The PDK used here is IHP SG13G2 with a modified .lib file: the timing, capacitance and power values were changed, while the .lef, .gds and wire RC files are unchanged. All results below are for the modified .lib, and differ from what the original PDK gives.

`config.mk`:
```
export PLATFORM = ihp-sg13g2
export DESIGN_NAME = decode_stage
export DESIGN_NICKNAME = d
export VERILOG_FILES = /design/src/rtl/decode_stage.sv
export SDC_FILE = /design/constraint.sdc
export NUM_CORES = 2
export LEC_CHECK = 0
export BUFFER_PORTS_ARGS = -buffer_cell sg13g2_buf_2
export CAP_MARGIN = 15
export CORE_MARGIN = 17
export CORE_UTILIZATION = 60
export DETAILED_ROUTE_END_ITERATION = 12
export LIB_FILES = /design/modified/sg13g2_stdcell_typ_1p20V_25C.lib
export PLACE_DENSITY = 0.81
export REMOVE_ABC_BUFFERS = 1
export SETUP_SLACK_MARGIN = 0.15
export SLEW_MARGIN = 15
export SYNTH_ARGS = -nofsm -noshare
export SYNTH_HDL_FRONTEND = slang
export SYNTH_SLANG_ARGS = --single-unit
```
`constraint.sdc`:
```
create_clock -name clk -period 1.2 [get_ports clk]
set_clock_uncertainty 0.05 [all_clocks]
set_input_delay 0.3 -clock clk [delete_from_list [all_inputs] [get_ports clk]]
set_output_delay 0.3 -clock clk [all_outputs]
set_load 0.02 [all_outputs]
```
`src/rtl/decode_stage.sv`:
```
// Decode stage: IF/ID register, 32x32 register file with write-through bypass, immediate extend, load-use detect.
// Latency: one cycle from fetch inputs to outputs; register-file reads are combinational off the IF/ID register.
// Backpressure: stall_in or a load-use hazard holds IF/ID (hazard also bubbles execute); flush_in squashes and wins over stalls.
module decode_stage #(
   parameter int                  W_BUNDLE   = 24,
   parameter logic [31:0]         RESET_PC   = 32'h0040_0000,
   parameter logic [31:0]         NOP_INSTR  = 32'h3400_0000,
   parameter logic [W_BUNDLE-1:0] NOP_BUNDLE = 24'h0E2531
) (
   input  logic                clk,
   input  logic                reset,
   input  logic [31:0]         instruction_in,
   input  logic [W_BUNDLE-1:0] bundle_in,
   input  logic [31:0]         pc_seq_in,
   input  logic                stall_in,
   input  logic                flush_in,
   input  logic                wb_we_in,
   input  logic [4:0]          wb_addr_in,
   input  logic [31:0]         wb_data_in,
   input  logic                ex_load_in,
   input  logic [4:0]          ex_dest_in,
   output logic [31:0]         instruction_out,
   output logic [W_BUNDLE-1:0] bundle_out,
   output logic [31:0]         pc_seq_out,
   output logic [31:0]         rs_data_out,
   output logic [31:0]         rt_data_out,
   output logic [31:0]         imm_out,
   output logic                hazard_stall_out,
   output logic                valid_out
);

   logic [31:0]         instr_q;
   logic [W_BUNDLE-1:0] bundle_q;
   logic [31:0]         pc_seq_q;
   logic                valid_q;
   logic [31:0]         rf [32];

   logic [5:0] opcode;
   logic [4:0] rs_addr;
   logic [4:0] rt_addr;
   logic       uses_rt;
   logic       hazard;

   assign opcode  = instr_q[31:26];
   assign rs_addr = instr_q[25:21];
   assign rt_addr = instr_q[20:16];

   // IF/ID register: reset, then flush (squash), then hold on any stall, else load from fetch
   always_ff @(posedge clk) begin
      if (reset) begin
         instr_q  <= NOP_INSTR;
         bundle_q <= NOP_BUNDLE;
         pc_seq_q <= RESET_PC;
         valid_q  <= 1'b0;
      end else if (flush_in) begin
         instr_q  <= NOP_INSTR;
         bundle_q <= NOP_BUNDLE;
         valid_q  <= 1'b0;
      end else if (!(stall_in || hazard)) begin
         instr_q  <= instruction_in;
         bundle_q <= bundle_in;
         pc_seq_q <= pc_seq_in;
         valid_q  <= 1'b1;
      end
   end

   // Register file write port; $0 is never written so it always reads back zero
   always_ff @(posedge clk) begin
      if (reset) begin
         for (int i = 0; i < 32; i++) begin
            rf[i] <= '0;
         end
      end else if (wb_we_in && (wb_addr_in != 5'd0)) begin
         rf[wb_addr_in] <= wb_data_in;
      end
   end

   // Read ports with same-cycle bypass of the writeback value
   always_comb begin
      rs_data_out = '0;
      rt_data_out = '0;
      if (rs_addr != 5'd0) begin
         if (wb_we_in && (wb_addr_in == rs_addr)) rs_data_out = wb_data_in;
         else                                     rs_data_out = rf[rs_addr];
      end
      if (rt_addr != 5'd0) begin
         if (wb_we_in && (wb_addr_in == rt_addr)) rt_data_out = wb_data_in;
         else                                     rt_data_out = rf[rt_addr];
      end
   end

   // Load-use detection: rt only counts for R-type, branches and stores
   always_comb begin
      uses_rt = 1'b0;
      case (opcode)
         6'h00, 6'h04, 6'h05, 6'h28, 6'h29, 6'h2B: uses_rt = 1'b1;
         default:                                  uses_rt = 1'b0;
      endcase
      hazard = ex_load_in && valid_q && (ex_dest_in != 5'd0) &&
               ((ex_dest_in == rs_addr) || (uses_rt && (ex_dest_in == rt_addr)));
   end

   // Execute-facing outputs: a hazard replaces the held instruction with a bubble
   always_comb begin
      instruction_out  = hazard ? NOP_INSTR : instr_q;
      bundle_out       = hazard ? NOP_BUNDLE : bundle_q;
      pc_seq_out       = pc_seq_q;
      valid_out        = valid_q;
      hazard_stall_out = hazard;
      imm_out          = bundle_q[19] ? {16'h0000, instr_q[15:0]}
                                      : {{16{instr_q[15]}}, instr_q[15:0]};
   end

endmodule

```
`ihp-sg13g2_excerpts/config.mk`:
```
# From ihp-sg13g2/config.mk (excerpt)
# The design's config.mk overrides what is set with ?=.
export DONT_USE_CELLS += \
sg13g2_lgcp_1 \
sg13g2_sighold \
sg13g2_slgcp_1 \
sg13g2_dfrbp_2
export IO_PLACER_V ?= Metal2
export IO_PLACER_H ?= Metal3
export CORE_MARGIN ?= 17.5
export PLACE_DENSITY ?= 0.65
export MIN_ROUTING_LAYER    ?= Metal2
export MAX_ROUTING_LAYER    ?= Metal5
```
`ihp-sg13g2_excerpts/tech.lef`:
```
# From ihp-sg13g2/lef/sg13g2_tech.lef (excerpt)
LAYER Metal1
  TYPE ROUTING ;
  DIRECTION HORIZONTAL ;
  PITCH 0.42 ;
  WIDTH 0.16 ;
END Metal1
LAYER Metal2
  TYPE ROUTING ;
  DIRECTION VERTICAL ;
  PITCH 0.48 ;
  WIDTH 0.20 ;
END Metal2
LAYER Metal3
  TYPE ROUTING ;
  DIRECTION HORIZONTAL ;
  PITCH 0.42 ;
  WIDTH 0.20 ;
END Metal3
LAYER Metal4
  TYPE ROUTING ;
  DIRECTION VERTICAL ;
  PITCH 0.48 ;
  WIDTH 0.20 ;
END Metal4
LAYER Metal5
  TYPE ROUTING ;
  DIRECTION HORIZONTAL ;
  PITCH 0.42 ;
  WIDTH 0.20 ;
END Metal5
# From ihp-sg13g2/lef/sg13g2_stdcell.lef (excerpt)
SITE CoreSite
  CLASS CORE ;
  SIZE 0.48 BY 3.78 ;
END CoreSite
```
`ihp-sg13g2_excerpts/setRC.tcl`:
```
# From ihp-sg13g2/setRC.tcl (excerpt)
# Resistance in kohm and capacitance in pF, per um of wire. Final timing uses extracted values instead.
set_layer_rc -layer Metal2 -resistance 2.53519E-03 -capacitance 1.69121E-04
set_layer_rc -layer Metal3 -resistance 1.54329E-03 -capacitance 1.82832E-04
set_layer_rc -layer Metal4 -resistance 6.31424E-04 -capacitance 1.66454E-04
set_layer_rc -layer Metal5 -resistance 6.84051E-04 -capacitance 8.57431E-05
set_wire_rc -signal -resistance 2.07259E-03 -capacitance 1.73072E-04
set_wire_rc -clock -resistance 2.48603E-03 -capacitance 1.44812E-04
```
`ihp-sg13g2_excerpts/modified/cells.lib`:
```
/* modified .lib (not the original values) */
/* Excerpt of the modified library that the flow read. It holds, for a selection of cell families,
   the type with the most total area after synthesis. Some cells of the worst setup path after
   synthesis are included. Delay tables are given for some arcs of that path, cut to the rows and
   columns near its slews and loads. Where several tables fit an arc's edges, the slowest sets its
   delay; tables that set no delay on this path are left out. Further tables are examples, with
   their first few index points only. Other cells, attributes and tables are omitted. */
/* /design/modified/sg13g2_stdcell_typ_1p20V_25C.lib (modified) */
library (sg13g2_stdcell_typ_1p20V_25C) {
  delay_model : table_lookup;
  capacitive_load_unit (1,pf);
  leakage_power_unit : "1pW";
  time_unit : "1ns";
  voltage_unit : "1V";
  input_threshold_pct_fall : 50;
  input_threshold_pct_rise : 50;
  nom_voltage : 1.2;
  output_threshold_pct_fall : 50;
  output_threshold_pct_rise : 50;
  slew_lower_threshold_pct_fall : 20;
  slew_lower_threshold_pct_rise : 20;
  slew_upper_threshold_pct_fall : 80;
  slew_upper_threshold_pct_rise : 80;
  power_lut_template (POWER_7x7ds1) {
    variable_1 : input_transition_time;
    variable_2 : total_output_net_capacitance;
  }
  lu_table_template (TIMING_DELAY_7x7ds1) {
    variable_1 : input_net_transition;
    variable_2 : total_output_net_capacitance;
  }
  power_lut_template (passive_POWER_7x1ds1) {
    variable_1 : input_transition_time;
  }
  cell (sg13g2_a21oi_1) {
    area : 9.072;
    cell_leakage_power : 80.1339;
    pin (Y) {
      direction : "output";
      function : "!((A1*A2)+B1)";
      max_capacitance : 0.3;
      timing () {
        related_pin : "A1";
        timing_sense : negative_unate;
        timing_type : combinational;
        cell_rise (TIMING_DELAY_7x7ds1) {
          index_1 ("0.0186, 0.0966");
          index_2 ("0.001, 0.0234");
          values ( \
            "0.0314298, 0.119731", \
            "0.048674, 0.141479" \
          );
        }
      }
    }
    pin (A1) {
      direction : "input";
      capacitance : 0.00319476;
      rise_capacitance : 0.00316508;
      fall_capacitance : 0.00322444;
    }
    pin (A2) {
      direction : "input";
      capacitance : 0.00323246;
      rise_capacitance : 0.00328157;
      fall_capacitance : 0.00318335;
    }
    pin (B1) {
      direction : "input";
      capacitance : 0.00305099;
      rise_capacitance : 0.00312573;
      fall_capacitance : 0.00297626;
    }
  }
  cell (sg13g2_and2_1) {
    area : 9.072;
    cell_leakage_power : 86.6943;
    pin (X) {
      direction : "output";
      function : "(A*B)";
      max_capacitance : 0.3;
      timing () {
        related_pin : "A";
        timing_sense : positive_unate;
        timing_type : combinational;
        cell_rise (TIMING_DELAY_7x7ds1) {
          index_1 ("0.0186, 0.0966, 0.174");
          index_2 ("0.001, 0.0234");
          values ( \
            "0.0384525, 0.0783476", \
            "0.0571226, 0.0975821", \
            "0.0693744, 0.110313" \
          );
        }
      }
    }
    pin (A) {
      direction : "input";
      capacitance : 0.00239001;
      rise_capacitance : 0.00239171;
      fall_capacitance : 0.0023883;
    }
    pin (B) {
      direction : "input";
      capacitance : 0.00238395;
      rise_capacitance : 0.00243413;
      fall_capacitance : 0.00233378;
    }
  }
  cell (sg13g2_buf_1) {
    area : 7.2576;
    pin (X) {
      direction : "output";
      function : "A";
      max_capacitance : 0.3;
      timing () {
        related_pin : "A";
        timing_sense : positive_unate;
        timing_type : combinational;
        cell_fall (TIMING_DELAY_7x7ds1) {
          index_1 ("0.0186, 0.0966");
          index_2 ("0.001, 0.0234");
          values ( \
            "0.0347809, 0.0712081", \
            "0.0564177, 0.0938098" \
          );
        }
      }
    }
    pin (A) {
      direction : "input";
      capacitance : 0.00192388;
      rise_capacitance : 0.00194882;
      fall_capacitance : 0.00189894;
    }
  }
  cell (sg13g2_buf_4) {
    area : 14.5152;
    cell_leakage_power : 205.786;
    pin (X) {
      direction : "output";
      function : "A";
      max_capacitance : 1.2;
      timing () {
        related_pin : "A";
        timing_sense : positive_unate;
        timing_type : combinational;
        cell_fall (TIMING_DELAY_7x7ds1) {
          index_1 ("0.0186, 0.0966");
          index_2 ("0.001, 0.0936");
          values ( \
            "0.0412134, 0.0835864", \
            "0.0658978, 0.108936" \
          );
        }
      }
    }
    pin (A) {
      direction : "input";
      capacitance : 0.00314683;
      rise_capacitance : 0.00328032;
      fall_capacitance : 0.00301334;
    }
  }
  cell (sg13g2_dfrbpq_1) {
    area : 48.9888;
    cell_leakage_power : 428.833;
    pin (Q) {
      direction : "output";
      function : "IQ";
      max_capacitance : 0.3;
      timing () {
        related_pin : "CLK";
        timing_sense : non_unate;
        timing_type : rising_edge;
        cell_rise (TIMING_DELAY_7x7ds1) {
          index_1 ("0.0186, 0.0966");
          index_2 ("0.001, 0.0234");
          values ( \
            "0.135991, 0.192754", \
            "0.168678, 0.225941" \
          );
        }
      }
    }
    pin (CLK) {
      direction : "input";
      capacitance : 0.00324053;
      rise_capacitance : 0.00347414;
      fall_capacitance : 0.00296797;
      internal_power () {
        rise_power (passive_POWER_7x1ds1) {
          index_1 ("0.0186, 0.0966");
          values ( \
            "0.0086165, 0.00831519" \
          );
        }
      }
    }
    pin (D) {
      direction : "input";
      capacitance : 0.00166096;
      rise_capacitance : 0.00164915;
      fall_capacitance : 0.00167277;
    }
    pin (RESET_B) {
      direction : "input";
      capacitance : 0.00595139;
      rise_capacitance : 0.00596301;
      fall_capacitance : 0.0059417;
    }
    ff (IQ,IQN) {
      clear : "RESET_B'";
      clocked_on : "CLK";
      next_state : "D";
    }
  }
  cell (sg13g2_inv_1) {
    area : 5.4432;
    cell_leakage_power : 48.5125;
    pin (Y) {
      direction : "output";
      function : "!(A)";
      max_capacitance : 0.3;
      timing () {
        related_pin : "A";
        timing_sense : negative_unate;
        timing_type : combinational;
        cell_rise (TIMING_DELAY_7x7ds1) {
          index_1 ("0.0186, 0.0966, 0.174");
          index_2 ("0.001, 0.0234");
          values ( \
            "0.0189195, 0.0781051", \
            "0.0366467, 0.117189", \
            "0.0455026, 0.148148" \
          );
        }
      }
    }
    pin (A) {
      direction : "input";
      capacitance : 0.00246601;
      rise_capacitance : 0.00251051;
      fall_capacitance : 0.00242151;
    }
  }
  cell (sg13g2_mux4_1) {
    area : 38.1024;
    cell_leakage_power : 497.523;
    pin (X) {
      direction : "output";
      function : "(A0*(!S0*!S1))+(A1*(S0*!S1))+(A2*(!S0*S1))+(A3*(S0*S1))";
      max_capacitance : 0.3;
      timing () {
        related_pin : "A0";
        timing_sense : positive_unate;
        timing_type : combinational;
        cell_rise (TIMING_DELAY_7x7ds1) {
          index_1 ("0.0186, 0.0966, 0.174");
          index_2 ("0.001, 0.0234");
          values ( \
            "0.101745, 0.16071", \
            "0.12613, 0.185195", \
            "0.146522, 0.206288" \
          );
        }
      }
      internal_power () {
        related_pin : "S1";
        rise_power (POWER_7x7ds1) {
          index_1 ("0.0186, 0.0966");
          index_2 ("0.001, 0.0234, 0.039");
          values ( \
            "0.00676719, 0.00703946, 0.00708105", \
            "0.00703418, 0.00736397, 0.00738562" \
          );
        }
      }
    }
    pin (A0) {
      direction : "input";
      capacitance : 0.00211462;
      rise_capacitance : 0.00214767;
      fall_capacitance : 0.00208158;
    }
    pin (A1) {
      direction : "input";
      capacitance : 0.0020974;
      rise_capacitance : 0.00212842;
      fall_capacitance : 0.00206639;
    }
    pin (A2) {
      direction : "input";
      capacitance : 0.0021136;
      rise_capacitance : 0.00214533;
      fall_capacitance : 0.00208187;
    }
    pin (A3) {
      direction : "input";
      capacitance : 0.00216054;
      rise_capacitance : 0.00219138;
      fall_capacitance : 0.00212969;
    }
    pin (S0) {
      direction : "input";
      capacitance : 0.00626907;
      rise_capacitance : 0.0074713;
      fall_capacitance : 0.00506684;
    }
    pin (S1) {
      direction : "input";
      capacitance : 0.00381372;
      rise_capacitance : 0.00385571;
      fall_capacitance : 0.00377173;
    }
  }
  cell (sg13g2_nand2b_1) {
    area : 9.072;
    cell_leakage_power : 92.605;
    pin (Y) {
      direction : "output";
      function : "!(!A_N*B)";
      max_capacitance : 0.3;
      timing () {
        related_pin : "A_N";
        timing_sense : positive_unate;
        timing_type : combinational;
        cell_rise (TIMING_DELAY_7x7ds1) {
          index_1 ("0.0186, 0.0966");
          index_2 ("0.001, 0.0234, 0.039");
          values ( \
            "0.04636, 0.104631, 0.143365", \
            "0.0760426, 0.134822, 0.173722" \
          );
        }
      }
    }
    pin (A_N) {
      direction : "input";
      capacitance : 0.00183859;
      rise_capacitance : 0.00186312;
      fall_capacitance : 0.00181405;
    }
    pin (B) {
      direction : "input";
      capacitance : 0.0024808;
      rise_capacitance : 0.00257784;
      fall_capacitance : 0.00238377;
    }
  }
  cell (sg13g2_nor2_1) {
    area : 7.2576;
    cell_leakage_power : 59.7049;
    pin (Y) {
      direction : "output";
      function : "!(A+B)";
      max_capacitance : 0.3;
    }
    pin (A) {
      direction : "input";
      capacitance : 0.00291905;
      rise_capacitance : 0.00289169;
      fall_capacitance : 0.00294641;
    }
    pin (B) {
      direction : "input";
      capacitance : 0.0028023;
      rise_capacitance : 0.00287306;
      fall_capacitance : 0.00273153;
    }
  }
  cell (sg13g2_nor3_1) {
    area : 9.072;
    pin (Y) {
      direction : "output";
      function : "!(A+B+C)";
      max_capacitance : 0.3;
      timing () {
        related_pin : "A";
        timing_sense : negative_unate;
        timing_type : combinational;
        cell_fall (TIMING_DELAY_7x7ds1) {
          index_1 ("0.0186, 0.0966");
          index_2 ("0.001, 0.0234");
          values ( \
            "0.0147355, 0.0417108", \
            "0.031273, 0.0666067" \
          );
        }
      }
    }
    pin (A) {
      direction : "input";
      capacitance : 0.00289054;
      rise_capacitance : 0.00285132;
      fall_capacitance : 0.00292975;
    }
    pin (B) {
      direction : "input";
      capacitance : 0.00290137;
      rise_capacitance : 0.00289214;
      fall_capacitance : 0.0029106;
    }
    pin (C) {
      direction : "input";
      capacitance : 0.00278281;
      rise_capacitance : 0.00285713;
      fall_capacitance : 0.00270849;
    }
  }
  cell (sg13g2_o21ai_1) {
    area : 9.072;
    cell_leakage_power : 91.1808;
    pin (Y) {
      direction : "output";
      function : "!((A1+A2)*B1)";
      max_capacitance : 0.3;
      timing () {
        related_pin : "A1";
        timing_sense : negative_unate;
        timing_type : combinational;
        cell_rise (TIMING_DELAY_7x7ds1) {
          index_1 ("0.0186, 0.0966");
          index_2 ("0.001, 0.0234, 0.039");
          values ( \
            "0.0394365, 0.13194, 0.195281", \
            "0.0562555, 0.151059, 0.214566" \
          );
        }
      }
      internal_power () {
        related_pin : "B1";
        rise_power (POWER_7x7ds1) {
          index_1 ("0.0186, 0.0966");
          index_2 ("0.001, 0.0234");
          values ( \
            "0.00160531, 0.00209212", \
            "0.00145993, 0.00186839" \
          );
        }
      }
    }
    pin (A1) {
      direction : "input";
      capacitance : 0.00340527;
      rise_capacitance : 0.00349882;
      fall_capacitance : 0.00331171;
    }
    pin (A2) {
      direction : "input";
      capacitance : 0.00337401;
      rise_capacitance : 0.00356282;
      fall_capacitance : 0.0031852;
    }
    pin (B1) {
      direction : "input";
      capacitance : 0.00324173;
      rise_capacitance : 0.00333262;
      fall_capacitance : 0.00315084;
    }
  }
  cell (sg13g2_or2_1) {
    area : 9.072;
    cell_leakage_power : 79.2775;
    pin (X) {
      direction : "output";
      function : "(A+B)";
      max_capacitance : 0.3;
      timing () {
        related_pin : "A";
        timing_sense : positive_unate;
        timing_type : combinational;
        cell_rise (TIMING_DELAY_7x7ds1) {
          index_1 ("0.0186, 0.0966");
          index_2 ("0.001, 0.0234, 0.039");
          values ( \
            "0.0383294, 0.0831919, 0.112726", \
            "0.0636007, 0.108819, 0.13839" \
          );
        }
      }
    }
    pin (A) {
      direction : "input";
      capacitance : 0.00259219;
      rise_capacitance : 0.00258227;
      fall_capacitance : 0.0026021;
    }
    pin (B) {
      direction : "input";
      capacitance : 0.00241198;
      rise_capacitance : 0.00246641;
      fall_capacitance : 0.00235753;
    }
  }
  cell (sg13g2_tiehi) {
    area : 7.2576;
    cell_leakage_power : 38.3236;
    pin (L_HI) {
      direction : "output";
      function : "1";
    }
  }
  cell (sg13g2_xor2_1) {
    area : 14.5152;
    cell_leakage_power : 184.817;
    pin (X) {
      direction : "output";
      function : "(A^B)";
      max_capacitance : 0.3;
      timing () {
        related_pin : "B";
        timing_sense : positive_unate;
        timing_type : combinational;
        when : "!A";
        cell_fall (TIMING_DELAY_7x7ds1) {
          index_1 ("0.0186, 0.0966");
          index_2 ("0.001, 0.0234");
          values ( \
            "0.0518173, 0.0908006", \
            "0.0717939, 0.111702" \
          );
        }
      }
    }
    pin (A) {
      direction : "input";
      capacitance : 0.00545801;
      rise_capacitance : 0.00552297;
      fall_capacitance : 0.00539304;
    }
    pin (B) {
      direction : "input";
      capacitance : 0.00487883;
      rise_capacitance : 0.00495593;
      fall_capacitance : 0.00480173;
    }
  }
}
```
Results with the modified .lib:
# After elaboration in Yosys (flattened, before gate mapping)
# Memories as Yosys holds them, arrays and structs flattened. A register that Yosys moved wholly into a read port is not among the register bits.
# Cells that the tools add are included.
[word_totals]
reg_bits = 89
ram_bits = 1024
inputBits = 136
output_inout_bits = 186
mem_count = 1
[op_classes]
n_eq_ne = 9
n_mux = 20
n_bitwise = 2
reduce_logical = 18
[memory_table]
columns = ["memory", "words", "word_bits", "rd", "rd_ports_with_merged_regs", "write_ports", "line", "source"]
rows = [
  ["rf", 32, 32, 2, 2, 32, "36", "logic [31:0] rf [32];"],
]
[ops]
columns = ["operator", "n"]
rows = [
  ["32-bit 2-to-1 mux", 7],
  ["32-bit OR reduction", 1],
  ["5-bit 2-to-1 mux", 5],
  ["24-bit 2-to-1 mux", 1],
  ["5-bit == test", 4],
  ["5-bit nonzero test", 4],
  ["6-bit == test (second input constant)", 3],
  ["6-bit by 3-bit == test with 1-bit output (second input constant)", 2],
  ["1-bit logical AND", 7],
  ["1-bit 2-to-1 mux", 7],
  ["6-bit zero test", 1],
  ["6-bit OR reduction", 1],
  ["1-bit logical OR", 2],
  ["1-bit inverter", 2],
  ["2-bit AND reduction", 1],
  ["2-bit OR reduction", 1],
]

# Logic depth before layout (Yosys ltp)
[logic_depth]
depth_word = 9
mapped_depth = 10
ltp_nobuf = 6

# Worst setup path after synthesis
# OpenSTA, ideal clock, no wires.
[synth_path]
path_kind = "input -> output"
startpoint = "in wb_addr_in[2]"
endpoint = "out rt_data_out[15]"
arrival_time_ps = 914
setup_slack_ps = -64
cell_stages = 9
path_buffers = 4
path_cell_list = "buf_1 -> buf_4 -> xor2_1 -> nor4_1 -> and2_1 -> buf_2 -> buf_2 -> nor3_1 -> nor4_1"
[synth_via]
elab_chain_cells = 4
[synth_lines]
columns = ["item", "line", "source"]
rows = [
  ["from (decl)", "18", "input logic [4:0] wb_addr_in,"],
  ["5-bit == test", "87", "if (wb_we_in && (wb_addr_in == rt_addr)) rt_data_out = wb_data_in;"],
  ["1-bit logical AND", "87", ""],
  ["32-bit 2-to-1 mux", "87", ""],
  ["32-bit 2-to-1 mux", "86", "if (rt_addr != 5'd0) begin"],
  ["to (decl)", "26", "output logic [31:0] rt_data_out,"],
]
# No other way between the ends.

# The excerpt's cells in the synthesized netlist
[synth_cell_usage]
columns = ["cell", "n", "total_area_um2"]
rows = [
  ["dfrbpq_1", 1091, 53446.8],
  ["mux4_1", 445, 16955.6],
  ["o21ai_1", 1146, 10396.5],
  ["nand2b_1", 1136, 10305.8],
  ["buf_4", 197, 2859.5],
  ["buf_1", 351, 2547.4],
  ["a21oi_1", 151, 1369.9],
  ["nor2_1", 132, 958.0],
  ["and2_1", 59, 535.2],
  ["nor3_1", 53, 480.8],
  ["xor2_1", 14, 203.2],
  ["or2_1", 19, 172.4],
  ["inv_1", 18, 98.0],
  ["tiehi", 1, 7.3],
  ["types not in the excerpt (22)", 1871, 17746.6],
  ["all cells", 6684, 118082.9],
]

# Slew, load and delay along the worst setup path after synthesis
# OpenSTA, ideal clock, no wires.
[synth_path_start]
path_kind = "input -> output"
port_arrival_ns = 0.3000
[synth_arcs]
columns = ["cell", "arc", "edge_in_out", "input_transition_ns", "load_pF", "arc_delay_ns", "out_arrival_ns"]
rows = [
  ["buf_1", "A->X", "fall->fall", 0.0000, 0.0078, 0.0406, 0.3406],
  ["buf_4", "A->X", "fall->fall", 0.0222, 0.0350, 0.0579, 0.3986],
  ["xor2_1", "B->X", "fall->fall", 0.0272, 0.0029, 0.0573, 0.4559],
  ["nor4_1", "A->Y", "fall->rise", 0.0264, 0.0048, 0.0867, 0.5426],
  ["and2_1", "A->X", "rise->rise", 0.0756, 0.0023, 0.0544, 0.5969],
  ["buf_2", "A->X", "rise->rise", 0.0148, 0.0138, 0.0487, 0.6456],
  ["buf_2", "A->X", "rise->rise", 0.0261, 0.0283, 0.0670, 0.7126],
  ["nor3_1", "A->Y", "rise->fall", 0.0450, 0.0029, 0.0229, 0.7355],
  ["nor4_1", "B->Y", "fall->rise", 0.0158, 0.0200, 0.1783, 0.9138],
]
[synth_capture]
arrival_time_ns = 0.9138
t_required_ns = 0.8500
setup_slack_ns = -0.0638

Results with the modified .lib:
==> results.md <==
* Outcome: complete, but fails checks
* Failing checks: max-fanout violations, negative setup slack
* Final ANT Viol Nets at 0
* Max incr delay on CP at 0.19 ns
* Slew @ Worst Pin at 0.1864 ns
* Yosys reg bits at 1,091
* Peak supply drop at 34.57 mV
* Final worst-path cycle share at 139.6%
* Crit path kind: reg2out
* Critical Path Sink Type: output pin
* Buffers & Inverters on Critical Path at 5
* Ports at 322
* Kind of cell adding the most delay to the critical path: buffers and inverters
* Placed inst area at 133,900 µm²
* Gr usage total at 19.68%
* Startpoint Class: flip-flop
* Avg WL per Cell at 43.22 µm
* Required time of the critical path at 0.85 ns
* Setup WS pre-CTS at -0.5682 ns
* Layout area overhead at 30.79%
* Vias in the first global route at 60,920
* Crit path time final at 1.675 ns
* Max-slew violations at 0
* RSZ-0062 raised after global routing: true
* Share of cells above drive strength 1 at 19.14%
* Synth unique cells at 36
* Max-Cap Viols at 0
* Number of inserted diodes at 0
* Dpl hpwl at 257,400 µm
* # Taps at 0
* Remaining Overflow, GRT at 0
* Worst Hold Slack at 0.1200 ns
* Cell area after synthesis at 118,100 µm²
* Row count at 116
* Vias at 69,000
* Worst Slack Setup Final at -0.4749 ns
* Clock transition at the registers of the reported paths at 0.02 ns
* Die X at 477.6 µm
* H-tree levels at 5
* Die area at 228,100 µm²
* Global-route wire length before repair at 513,500 µm
* Nets at 9,486
* CTS Root Buffer Type: buf_16
* Initial Util at 60.79%
* Max-fanout violation count at 1
* CTS tree: done
* Port bufs at 321
* Iteration count of the initial detailed-routing pass at 6
* Largest net degree at the start of global routing at 17
* Iter 0 DRT Violations at 9,565
* Max Buffers Root-to-Sink at 4
* FMAX at 597.1 MHz
* Clk sinks at 1,091
* Yosys warning count at 1
* Via density at 7.373
* Most frequent cells in the layout: o21ai_1, nand2b_1, nand2_1
* Worst min path class: in2reg
* Pwr Density at 551.7 nW/µm²
* Total negative slack at -71.42 ns
* Initial antenna violation count at 0
* Fin area at 154,400 µm²
* Worst skew pair latency at 0.26 ns
* Num CTS Buffers at 186
* Final setup vio count at 219
* Gp weighted congestion at 0.5858
* Final Hold Vio Count at 0
* Syn Inst Count at 6,684
* Critical path's slowest cell: dfrbpq_2
* CP Data Arrival Time at 1.32 ns
* Critical path cell sequence: buf_8 > buf_16 > buf_1 > mux4_1 > nand2_1 > o21ai_1 > a221oi_1 > nand4_1 > nor2b_1 > buf_8 > buf_8
* CORE AREA at 194,300 µm²
* Drt drc at 0
* CP max FO at 5
* Seq/Total Area, Yosys at 45.26%
* Core Util, Final at 79.50%
* Final WL at 404,500 µm
* Top_reg_cell synth: dfrbpq_1
* Hold Buf Count CTS at 0
* Most frequent cell on the critical path: buf_8
* Average size of a mapped cell at 17.67 µm²
* Leakage power at 2793 nW
* Headroom to the max-slew limit at 92.57%
* Commonest non-fill, non-tap cell in the layout: o21ai_1
* Die Y at 477.6 µm
-- layout make-up --
type / instances / area (µm²)
repair buffers: 2201 / 27060
clock inverters: 1 / 18.14
clock buffers: 195 / 8845
inverters: 18 / 110.7
flip-flops and latches: 1091 / 53470
multi-input cells: 4761 / 57030
tie cells: 1091 / 7918
fillers: 6320 / 39820
-- registers in the layout, indices dropped and copies added (netlist names), named ones only --
| signal | count |
|---|---|
| valid_out | 1 |
| rf | 992 |
| bundle_q | 24 |
| pc_seq_out | 32 |
| instr_q | 32 |
-- worst paths after layout --
| path | start | endpoint | slack, ns | depth (start not counted) |
|---|---|---|---|---|
| setup reg to reg | instr_q[19] | instr_q[0] | -0.39 | 20 |
| hold / removal | pc_seq_in[9] | pc_seq_out[9] | 0.12 | 3 |
| setup / recovery | flip-flop | rt_data_out[13] | -0.47 | 11 |
| hold reg to reg | pc_seq_out[19] | pc_seq_out[19] | 0.19 | 2 |
-- cells in the mapped netlist (all sizes together), types with 6 or more instances --
master,count,area share [%]
a21oi,164,1.3
buf,813,7.3
and2,59,0.45
xor2,14,0.17
nand4,21,0.19
mux4,445,14
nand2b,1136,8.7
xnor2,6,0.074
dfrbpq,1091,45
a22oi,97,0.89
a221oi,62,0.76
nand3,26,0.20
o21ai,1146,8.8
nand2,1131,7.0
or2,19,0.15
nor4,34,0.35
mux2,123,1.9
nor2,141,0.89
nor2b,64,0.49
nor3,53,0.41
inv,18,0.083
-- worst register-to-register path: cells and delay by family (launching register included) --
| family | cells | stage delay [ns] |
|---|---|---|
| DFF | 1 | 0.18 |
| xor gates and xnor gates | 1 | 0.07 |
| and+or+nand+nor | 3 | 0.31 |
| buffers and inverters | 14 | 0.69 |
| AOI/OAI and AO/OA | 2 | 0.17 |
-- cell families (layout without fill, tap and decap cells) --
logic type,count (synthesis),in the layout,synth area share (%)
AO/OA/AOI/OAI,1470,1470,11.79
XOR/XNOR,20,20,0.2458
buffers and inverters,831,2415,7.386
flip-flops,1091,1091,45.26
multiplexers,568,568,16.25
other,1,1091,0.006146
AND/OR/NAND/NOR,2703,2703,19.06
-- through the flow --
step / cells / power (mW)
after floorplan: 6961 / 43.01
after global routing: 9358 / 86.36
after global placement: 8969 / 44.42
final: 9358 / 85.21
after detailed placement: 8969 / 44.50
after CTS: 9246 / 83.34
-- what timing repair did --
action	in CTS	in global routing
resized for setup	821	478
setup buffers	81	112
pin swaps	157	235
endpoints found under the setup margin	274	842
-- where the power goes --
group,switching [mW],total (mW),internal [mW]
Sequential,0.191,39.0,38.8
Clock,12.5,39.1,26.6
Combinational,3.45,7.03,3.58
-- routing by layer --
metal	routed length [µm]	track usage, %	share of wire [%]	vias up
Metal1	-	-	-	28660
Metal2	168500	46.20	42	32100
Metal3	154800	29.00	38	7767
Metal4	76440	5.295	19	471
Metal5	4680	0.3633	1.2	-
(Power assumes the default switching activity.)
